$ cat src/rtl/avg_pwr_est_pkg.sv
// avg_pwr_pkg: shared types and constants for the average power estimator.
// Optional AVG_PWR_ROUND_EN selects rounded normalisation in avg_pwr_est.
package avg_pwr_pkg;

   typedef enum logic [1:0] {
      IDLE  = 2'd0,
      ACC   = 2'd1,
      DRAIN = 2'd2
   } state_t;

   localparam int unsigned MAP_GAIN_DEF = 32'd81920;
   localparam int GAIN_WID = 32;

   function automatic int prod_msb(input int w);
      return 2 * w - 2;
   endfunction

   function automatic int prod_lsb(input int w);
      return w - 1;
   endfunction

endpackage

$ cat src/rtl/avg_pwr_est_abs_sq.sv
// abs_sq: saturated magnitude and fractional square of a 1s(W-1) sample.
module abs_sq
   import avg_pwr_pkg::*;
#(
   parameter int IN_WID = 18
) (
   input  logic signed [IN_WID-1:0] dec_var,
   output logic        [IN_WID-1:0] abs_val,
   output logic        [IN_WID-1:0] sq_val
);

   localparam int PMSB = prod_msb(IN_WID);
   localparam int PLSB = prod_lsb(IN_WID);
   localparam logic [IN_WID-1:0] MAX_POS  = {1'b0, {(IN_WID-1){1'b1}}};
   localparam logic [IN_WID-1:0] MOST_NEG = {1'b1, {(IN_WID-1){1'b0}}};

   logic [2*IN_WID-1:0] prod;
   logic                unused_bits;

   always_comb begin
      if (dec_var == MOST_NEG)
         abs_val = MAX_POS;
      else if (dec_var[IN_WID-1])
         abs_val = -dec_var;
      else
         abs_val = dec_var;
   end

   assign prod   = {{IN_WID{1'b0}}, abs_val} * {{IN_WID{1'b0}}, abs_val};
   assign sq_val = prod[PMSB:PLSB];

   assign unused_bits = ^{prod[2*IN_WID-1], prod[PLSB-1:0]};

endmodule

$ cat src/rtl/avg_pwr_est.sv
// avg_pwr_est: windowed mean |x| and mean x^2 with mapper power estimate.
// Define AVG_PWR_ROUND_EN for rounded (saturating) window normalisation.
module avg_pwr_est
   import avg_pwr_pkg::*;
#(
   parameter int          IN_WID   = 18,
   parameter int          LOG2_WIN = 4,
   parameter int unsigned MAP_GAIN = MAP_GAIN_DEF
) (
   input  logic                     clk,
   input  logic                     reset,
   input  logic                     sym_clk_en,
   input  logic signed [IN_WID-1:0] dec_var,
   input  logic                     start,
   input  logic                     continuous,
   output logic signed [IN_WID-1:0] ref_lvl,
   output logic signed [IN_WID-1:0] avg_pwr,
   output logic signed [IN_WID-1:0] map_out_pwr,
   output logic                     meas_valid,
   output logic                     busy
);

   localparam int AW   = IN_WID + LOG2_WIN;
   localparam int PW   = IN_WID + GAIN_WID;
   localparam int PMSB = prod_msb(IN_WID);
   localparam int PLSB = prod_lsb(IN_WID);
   localparam logic [GAIN_WID-1:0] GAIN = GAIN_WID'(MAP_GAIN);

   state_t              state;
   state_t              nxt;
   logic [LOG2_WIN-1:0] cnt;
   logic [AW-1:0]       mag_acc;
   logic [AW-1:0]       sq_acc;
   logic [AW-1:0]       mag_snap;
   logic [AW-1:0]       sq_snap;
   logic                snap_vld;
   logic                s1_vld;
   logic [IN_WID-1:0]   abs_val;
   logic [IN_WID-1:0]   sq_val;
   logic [AW-1:0]       abs_ext;
   logic [AW-1:0]       sq_ext;
   logic [IN_WID-1:0]   mag_norm;
   logic [IN_WID-1:0]   sq_norm;
   logic [2*IN_WID-1:0] ref_sq;
   logic [IN_WID-1:0]   ref_sq_s;
   logic [PW-1:0]       gain_prod;
   logic                take;
   logic                last;
   logic                unused_bits;

   abs_sq #(
      .IN_WID (IN_WID)
   ) u_abs_sq (
      .dec_var (dec_var),
      .abs_val (abs_val),
      .sq_val  (sq_val)
   );

   assign abs_ext = {{LOG2_WIN{1'b0}}, abs_val};
   assign sq_ext  = {{LOG2_WIN{1'b0}}, sq_val};

   // start always claims a coincident sample as sample 0
   assign take = sym_clk_en && (start || state == ACC);
   assign last = sym_clk_en && !start && state == ACC && cnt == '1;
   assign busy = (state != IDLE);

   always_comb begin
      nxt = state;
      if (start) begin
         nxt = ACC;
      end else begin
         unique case (state)
            IDLE:  nxt = IDLE;
            ACC:   if (last && !continuous) nxt = DRAIN;
            DRAIN: if (s1_vld) nxt = IDLE;
            default: nxt = IDLE;
         endcase
      end
   end

   always_ff @(posedge clk or posedge reset) begin
      if (reset) begin
         state    <= IDLE;
         cnt      <= '0;
         mag_acc  <= '0;
         sq_acc   <= '0;
         mag_snap <= '0;
         sq_snap  <= '0;
         snap_vld <= 1'b0;
      end else begin
         state    <= nxt;
         snap_vld <= last;
         if (start) begin
            cnt     <= take ? LOG2_WIN'(1) : '0;
            mag_acc <= take ? abs_ext : '0;
            sq_acc  <= take ? sq_ext : '0;
         end else if (last) begin
            mag_snap <= mag_acc + abs_ext;
            sq_snap  <= sq_acc + sq_ext;
            mag_acc  <= '0;
            sq_acc   <= '0;
            cnt      <= '0;
         end else if (take) begin
            mag_acc <= mag_acc + abs_ext;
            sq_acc  <= sq_acc + sq_ext;
            cnt     <= cnt + LOG2_WIN'(1);
         end
      end
   end

`ifdef AVG_PWR_ROUND_EN
   localparam logic [IN_WID:0] MAX_POS = {2'b00, {(IN_WID-1){1'b1}}};
   localparam logic [AW:0]     HALF    = (AW+1)'(1) << (LOG2_WIN-1);

   logic [AW:0] mag_rnd;
   logic [AW:0] sq_rnd;

   assign mag_rnd  = {1'b0, mag_snap} + HALF;
   assign sq_rnd   = {1'b0, sq_snap} + HALF;
   assign mag_norm = (mag_rnd[AW:LOG2_WIN] > MAX_POS) ?
                     MAX_POS[IN_WID-1:0] : mag_rnd[AW-1:LOG2_WIN];
   assign sq_norm  = (sq_rnd[AW:LOG2_WIN] > MAX_POS) ?
                     MAX_POS[IN_WID-1:0] : sq_rnd[AW-1:LOG2_WIN];
   assign unused_bits = ^{mag_rnd[LOG2_WIN-1:0], sq_rnd[LOG2_WIN-1:0],
                          gain_prod[PW-1:PMSB+1], gain_prod[PLSB-1:0],
                          ref_sq[2*IN_WID-1], ref_sq[PLSB-1:0]};
`else
   assign mag_norm = mag_snap[AW-1:LOG2_WIN];
   assign sq_norm  = sq_snap[AW-1:LOG2_WIN];
   assign unused_bits = ^{mag_snap[LOG2_WIN-1:0], sq_snap[LOG2_WIN-1:0],
                          gain_prod[PW-1:PMSB+1], gain_prod[PLSB-1:0],
                          ref_sq[2*IN_WID-1], ref_sq[PLSB-1:0]};
`endif

   assign ref_sq    = {{IN_WID{1'b0}}, ref_lvl} * {{IN_WID{1'b0}}, ref_lvl};
   assign ref_sq_s  = ref_sq[PMSB:PLSB];
   assign gain_prod = {{GAIN_WID{1'b0}}, ref_sq_s} * {{IN_WID{1'b0}}, GAIN};

   // two-stage result pipeline; outputs only move on their valid
   always_ff @(posedge clk or posedge reset) begin
      if (reset) begin
         s1_vld      <= 1'b0;
         ref_lvl     <= '0;
         avg_pwr     <= '0;
         map_out_pwr <= '0;
         meas_valid  <= 1'b0;
      end else begin
         s1_vld     <= snap_vld;
         meas_valid <= s1_vld;
         if (snap_vld) begin
            ref_lvl <= mag_norm;
            avg_pwr <= sq_norm;
         end
         if (s1_vld)
            map_out_pwr <= gain_prod[PMSB:PLSB];
      end
   end

endmodule

$ cat config.mk
export PLATFORM = ihp-sg13g2
export DESIGN_NAME = avg_pwr_est
export DESIGN_NICKNAME = d
export VERILOG_FILES = /design/src/rtl/avg_pwr_est_pkg.sv /design/src/rtl/avg_pwr_est_abs_sq.sv /design/src/rtl/avg_pwr_est.sv
export SDC_FILE = /design/constraint.sdc
export NUM_CORES = 2
export LEC_CHECK = 0
export ABC_AREA = 1
export ABC_CLOCK_PERIOD_IN_PS = 9500
export BUFFER_PORTS_ARGS = -buffer_cell sg13g2_buf_4
export CORE_ASPECT_RATIO = 0.8
export CORE_MARGIN = 25
export CORE_UTILIZATION = 51
export DETAILED_ROUTE_END_ITERATION = 6
export PLACE_DENSITY_LB_ADDON = 0.15
export SLEW_MARGIN = 20
export SYNTH_ARGS = -nofsm -noshare
export SYNTH_HDL_FRONTEND = slang
export SYNTH_SLANG_ARGS = --single-unit
$ cat constraint.sdc
create_clock -name clk -period 9.5 [get_ports clk]
set_input_delay 0.95 -clock clk [delete_from_list [all_inputs] [get_ports clk]]
set_output_delay 0.95 -clock clk [all_outputs]
set_load 0.03 [all_outputs]
Word level (Yosys, flattened, before mapping)

Index checks and enable logic that the tools add are counted.

Shift operators: 0
Divide/modulo/power cells: 0
Reduce and logical (&&, ||, !) cells: 12
Mux-type cells: 18
$add $sub $neg: 4
Order comparisons: 0
Multiply operators: 3
Bitwise logic cells: 1
Equality and inequality tests: 6

Operators by type and width:

| kind                                                                    | count |
|---|---|
| 22-bit 2-to-1 mux                                                       | 6 |
| 18-bit 2-to-1 mux                                                       | 4 |
| 18-bit by 18-bit multiplier with 35-bit output                          | 2 |
| 22-bit by 18-bit adder with 22-bit output                               | 2 |
| 18-bit by 3-bit multiplier with 21-bit output, second input constant    | 1 |
| 18-bit == test, second input constant                                   | 1 |
| 18-bit negator                                                          | 1 |
| 4-bit 2-to-1 mux                                                        | 3 |
| 2-bit 2-to-1 mux                                                        | 3 |
| 1-bit logical AND                                                       | 5 |
| 4-bit by 1-bit adder with 4-bit output, second input constant           | 1 |
| 4-bit == test, second input constant                                    | 1 |
| 2-bit one-hot mux with 2 select lines                                   | 1 |
| 2-bit AND reduction                                                     | 2 |
| 3-bit by 2-bit inequality test with 1-bit output, second input constant | 1 |
| 3-bit inequality test, second input constant                            | 1 |
| 3-bit nonzero test                                                      | 1 |
| 2-bit by 1-bit == test with 1-bit output, second input constant         | 1 |
| 2-bit == test, second input constant                                    | 1 |
| 1-bit zero test                                                         | 2 |
| 2-bit nonzero test                                                      | 1 |
| 1-bit logical OR                                                        | 1 |
| 1-bit 2-to-1 mux                                                        | 1 |
| 1-bit inverter                                                          | 1 |

Latch bits: 0
Bits in writable memories: 0
Register bits: 151
Bits of input ports: 23
Logic and storage cells: 56
Output and inout port bits: 56
Memories: 0
Memory bits (read-only): 0

Depth between registers and ports, before layout

Word-level depth: 8
Mapped depth: 70

By module

A second synthesis with hierarchy kept.

Cell total of the unflattened synthesis: 5,384
Area, all modules: 55,202.4 µm²

By module, submodules not included:

| module      | area each (µm²) | cells an instance | times used |
|---|---|---|---|
| avg_pwr_est | 34,431.3        | 3,108             | 1 |
| abs_sq      | 20,771.1        | 2,276             | 1 |

Least setup slack after synthesis

No wires, ideal clock.

Kind: input to register
Start point: input dec_var[1]
End point: register sq_acc[19]
Data required time: 9.374 ns
Arrival time: 5.717 ns
Stages on the path: 57
Slack: 3.657 ns
Cell sequence: nor2_2 -> nand4_1 -> buf_4 -> nor3_2 -> nand3_1 -> nor3_2 -> nand3_1 -> nor3_2 -> nand3_1 -> buf_8 -> buf_16 -> buf_16 -> o21ai_1 -> buf_1 -> buf_8 -> nand2_1 -> nand2_2 -> xnor2_1 -> (+21 left out) -> nand2_2 -> nand3_1 -> nand2_2 -> nand2_2 -> nand2_2 -> nand3_1 -> nand2_2 -> nand2_2 -> nand2_2 -> nand3_1 -> nand2_2 -> nand3_1 -> nand2_2 -> nand2_2 -> nor2b_2 -> xnor2_1 -> nand2_1 -> o21ai_1

Longest elaborated chain between the ends: 8
Elaborated cells between the ends (all ways): 9
Those cells by class: add/sub: 2; mul: 1; eq/ne: 1; mux: 5

RTL lines:

| what                                               | RTL line                 | text |
|---|---|---|
| from (decl)                                        | avg_pwr_est.sv:13        | `input logic signed [IN_WID-1:0] dec_var,` |
| 18-bit negator                                     | avg_pwr_est_abs_sq.sv:24 | `abs_val = -dec_var;` |
| 18-bit 2-to-1 mux                                  | avg_pwr_est_abs_sq.sv:23 | `else if (dec_var[IN_WID-1])` |
| 18-bit 2-to-1 mux (*)                              | avg_pwr_est_abs_sq.sv:21 | `if (dec_var == MOST_NEG)` |
| 18-bit by 18-bit multiplier with 35-bit output (*) | avg_pwr_est_abs_sq.sv:29 | `assign prod = {{IN_WID{1'b0}}, abs_val} * {{IN_WID{1'b0}}, abs_val};` |
| 22-bit by 18-bit adder with 22-bit output (*)      | avg_pwr_est.sv:105       | `sq_acc <= sq_acc + sq_ext;` |
| 22-bit 2-to-1 mux (*)                              | avg_pwr_est.sv:103       | `end else if (take) begin` |
| 22-bit 2-to-1 mux (*)                              | avg_pwr_est.sv:97        | `end else if (last) begin` |
| 22-bit 2-to-1 mux (*)                              | avg_pwr_est.sv:93        | `if (start) begin` |
| to (signal assigned)                               | avg_pwr_est.sv:96        | `sq_acc <= take ? sq_ext : '0;` |
| to (signal assigned)                               | avg_pwr_est.sv:105       |  |
| to (decl)                                          | avg_pwr_est.sv:33        | `logic [AW-1:0] sq_acc;` |

Every way passes the cells marked *; elsewhere a longest branch is shown, timed or not. The select of a mux whose other input is x is not followed.
A chain may end at the register's enable or synchronous reset.

Worst setup path in the final report

Start point: input dec_var[1]
End point: register sq_acc[20]

The elaborated chain is that of the path after synthesis.

==> results.txt <==
Fin. Hold Viols -> 0
dpl ws -> 2.12 ns
# fillers -> 5892
most common cell after layout, fill and taps aside -> nand2_1
synthesized area -> 49300 um^2
iteration-0 DRC count of the detailed router -> 1206
vias in the first global route -> 27900
clock skew -> 0.0168 ns
nets@finish -> 4691
Critical Path Sink Type -> register
yosys warns -> 1
Tapcell Cnt -> 0
most numerous cell on the critical path -> nand2_2
layout cell share with drive strength beyond 1 -> 8.55%
GP Congestion -> 0.520
peak fanout along the critical path -> 8
hold_buf cts -> 0
cts repair resizes -> 0
DP HPWL -> 88900 um
max-fanout violation count -> 1
Final setup viols -> 0
CTS root buf -> buf_16
DR vias/cell -> 5.82
Syn Nets -> 4608
initial core utilization -> 51.5%
Hold Crit Class -> register to register
DR vias -> 27200
grt ovf -> 0
largest net degree at the start of global routing -> 17
Layout area overhead -> 4.04%
Clock Sinks -> 143
Slowest cell on crit path -> nand2_1
die area -> 131000 um^2
drc violations -> 0
fin crit period -> 7.23 ns
worst setup margin -> 2.27 ns
max incr delay on CP -> 0.31 ns
fin crit share -> 76.1%
clock tree from TritonCTS -> built
Routed WL per cell -> 22.4 um
Final Max Slew Viols -> 0
Core Box Area -> 95800 um^2
post-route ant nets -> 0
first-pass GRT wire length -> 166000 um
sequential cell area fraction in the yosys report -> 14.2%
ANT cells -> 0
slew margin rel. -> 71.9%
DRT Pass-1 Iters -> 5
Worst-path clk slew -> 0.03 ns
antenna violations before repair -> 0
GRT Total Usage -> 10.3%
setup_tns -> 0 ns
CTS buffer count -> 49
Post-CTS Setup Inserts -> 0
RSZ-0062 raised after global routing -> false
startpoint types -> input port
status -> complete, but fails checks
die height -> 328 um
H-tree levels -> 5
fmax -> 138 MHz
CP Data Required Time -> 9.67 ns
# rows -> 73
num ports -> 79
Worst Path Arrival -> 7.41 ns
CTS max path bufs -> 3
Setup CP Type -> input port to register
Syn Area/Cell -> 10.8 um^2
latest clock arrival within the worst-skew pair -> 0.29 ns
Synth Instances -> 4585
IO buf count -> 78
Die Span X -> 398 um
FF+latch count, synth -> 143
Synth cell types -> 39
commonest non-fill, non-tap cells in the layout -> nand2_1 (846), inv_1 (535), xnor2_1 (530)
max cap viols -> 0
total wire length -> 105000 um
violated checks -> max-fanout violations
Worst Tran Pin Value -> 0.705 ns
-- sequential cells by signal, indices dropped and copies added, names as in the netlist, 4 cells and up --
register and flops:
sq_snap 18, mag_snap 18, avg_pwr 18, mag_acc 22, ref_lvl 18, cnt 4, map_out_pwr 18, sq_acc 22
-- routing by layer --
metal | vias to the layer above | global-route usage (%) | routed length, um
Metal1 | 14600 | - | -
Metal2 | 12200 | 21.2 | 47800
Metal3 | 462 | 19.8 | 53900
Metal4 | 12 | 0.0837 | 2710
Metal5 | - | 0.0207 | 250
-- critical path, delay by kind of cell --
family          cells  cell delay, ns
xor+xnor            5            1.02
compound gates      4            0.50
buf+inv             5            0.60
simple gates       43            4.32
-- area by class of cell --
class | instances | area [um^2] | share of cell area (%)
Clock buffer | 49 | 2220 | 4.33
Sequential cell | 143 | 7010 | 13.6
Clock inverter | 15 | 81.6 | 0.159
Inverter | 569 | 3240 | 6.32
Timing Repair Buffer | 222 | 2180 | 4.24
Multi-Input combinational cell | 3683 | 36600 | 71.3
-- final timing paths --
path | startpoint | endpoint | slack, ns | cells after the start
max in group asynchronous | reset | avg_pwr[6] | 7.32 | 7
min in group asynchronous | reset | map_out_pwr[14] | 1.00 | 2
worst min register to register | mag_snap[5] | ref_lvl[1] | 0.28 | 2
worst max register to register | ref_lvl[4] | map_out_pwr[16] | 3.26 | 47
worst min-delay path | mag_snap[5] | ref_lvl[1] | 0.28 | 2
worst max-delay path | dec_var[1] | sq_acc[20] | 2.27 | 57
-- metrics by stage --
stage	area [um^2]	cells	hold WS [ns]	utilization, %
4_1_cts	51300	4681	0.272	53.6
3_3_place_gp	49000	4617	0.272	51.2
6_report	51300	4681	0.277	53.6
2_1_floorplan	49300	4585	0.191	-
5_1_grt	51300	4681	0.301	53.6
3_5_place_dp	49000	4617	0.277	51.2
-- logic make-up (layout without fill, tap and decap cells) --
group / count (synthesis) / after routing / share of synthesized area, %
multiplexers: 25 / 25 / 0.919
buffers and inverters: 759 / 855 / 11.6
AO/OA/AOI/OAI: 728 / 728 / 14.3
flip-flops: 143 / 143 / 14.2
AND/OR/NAND/NOR: 2139 / 2139 / 35.7
XOR/XNOR: 791 / 791 / 23.3
-- synth_stat cells, drive strengths merged --
cell | number | area [um^2]
and2 | 86 | 782
a22oi | 78 | 846
a221oi | 1 | 14.5
o21ai | 247 | 2240
dlygate4sd2 | 2 | 29.0
or2 | 16 | 151
and3 | 3 | 38.1
nor2 | 475 | 3610
a21o | 62 | 789
xor2 | 261 | 3790
inv | 569 | 3240
xnor2 | 530 | 7690
a21oi | 340 | 3180
nor3 | 26 | 279
nand2b | 124 | 1150
nand4 | 14 | 152
nand2 | 987 | 7670
nand3 | 249 | 2260
nor2b | 147 | 1360
dfrbpq | 143 | 7010
nand3b | 12 | 152
mux2 | 25 | 454
buf | 188 | 2460
Power is left out: the tool's default activity adds up to more than one toggle a clock period on the data nets, which glitch-free logic cannot reach.
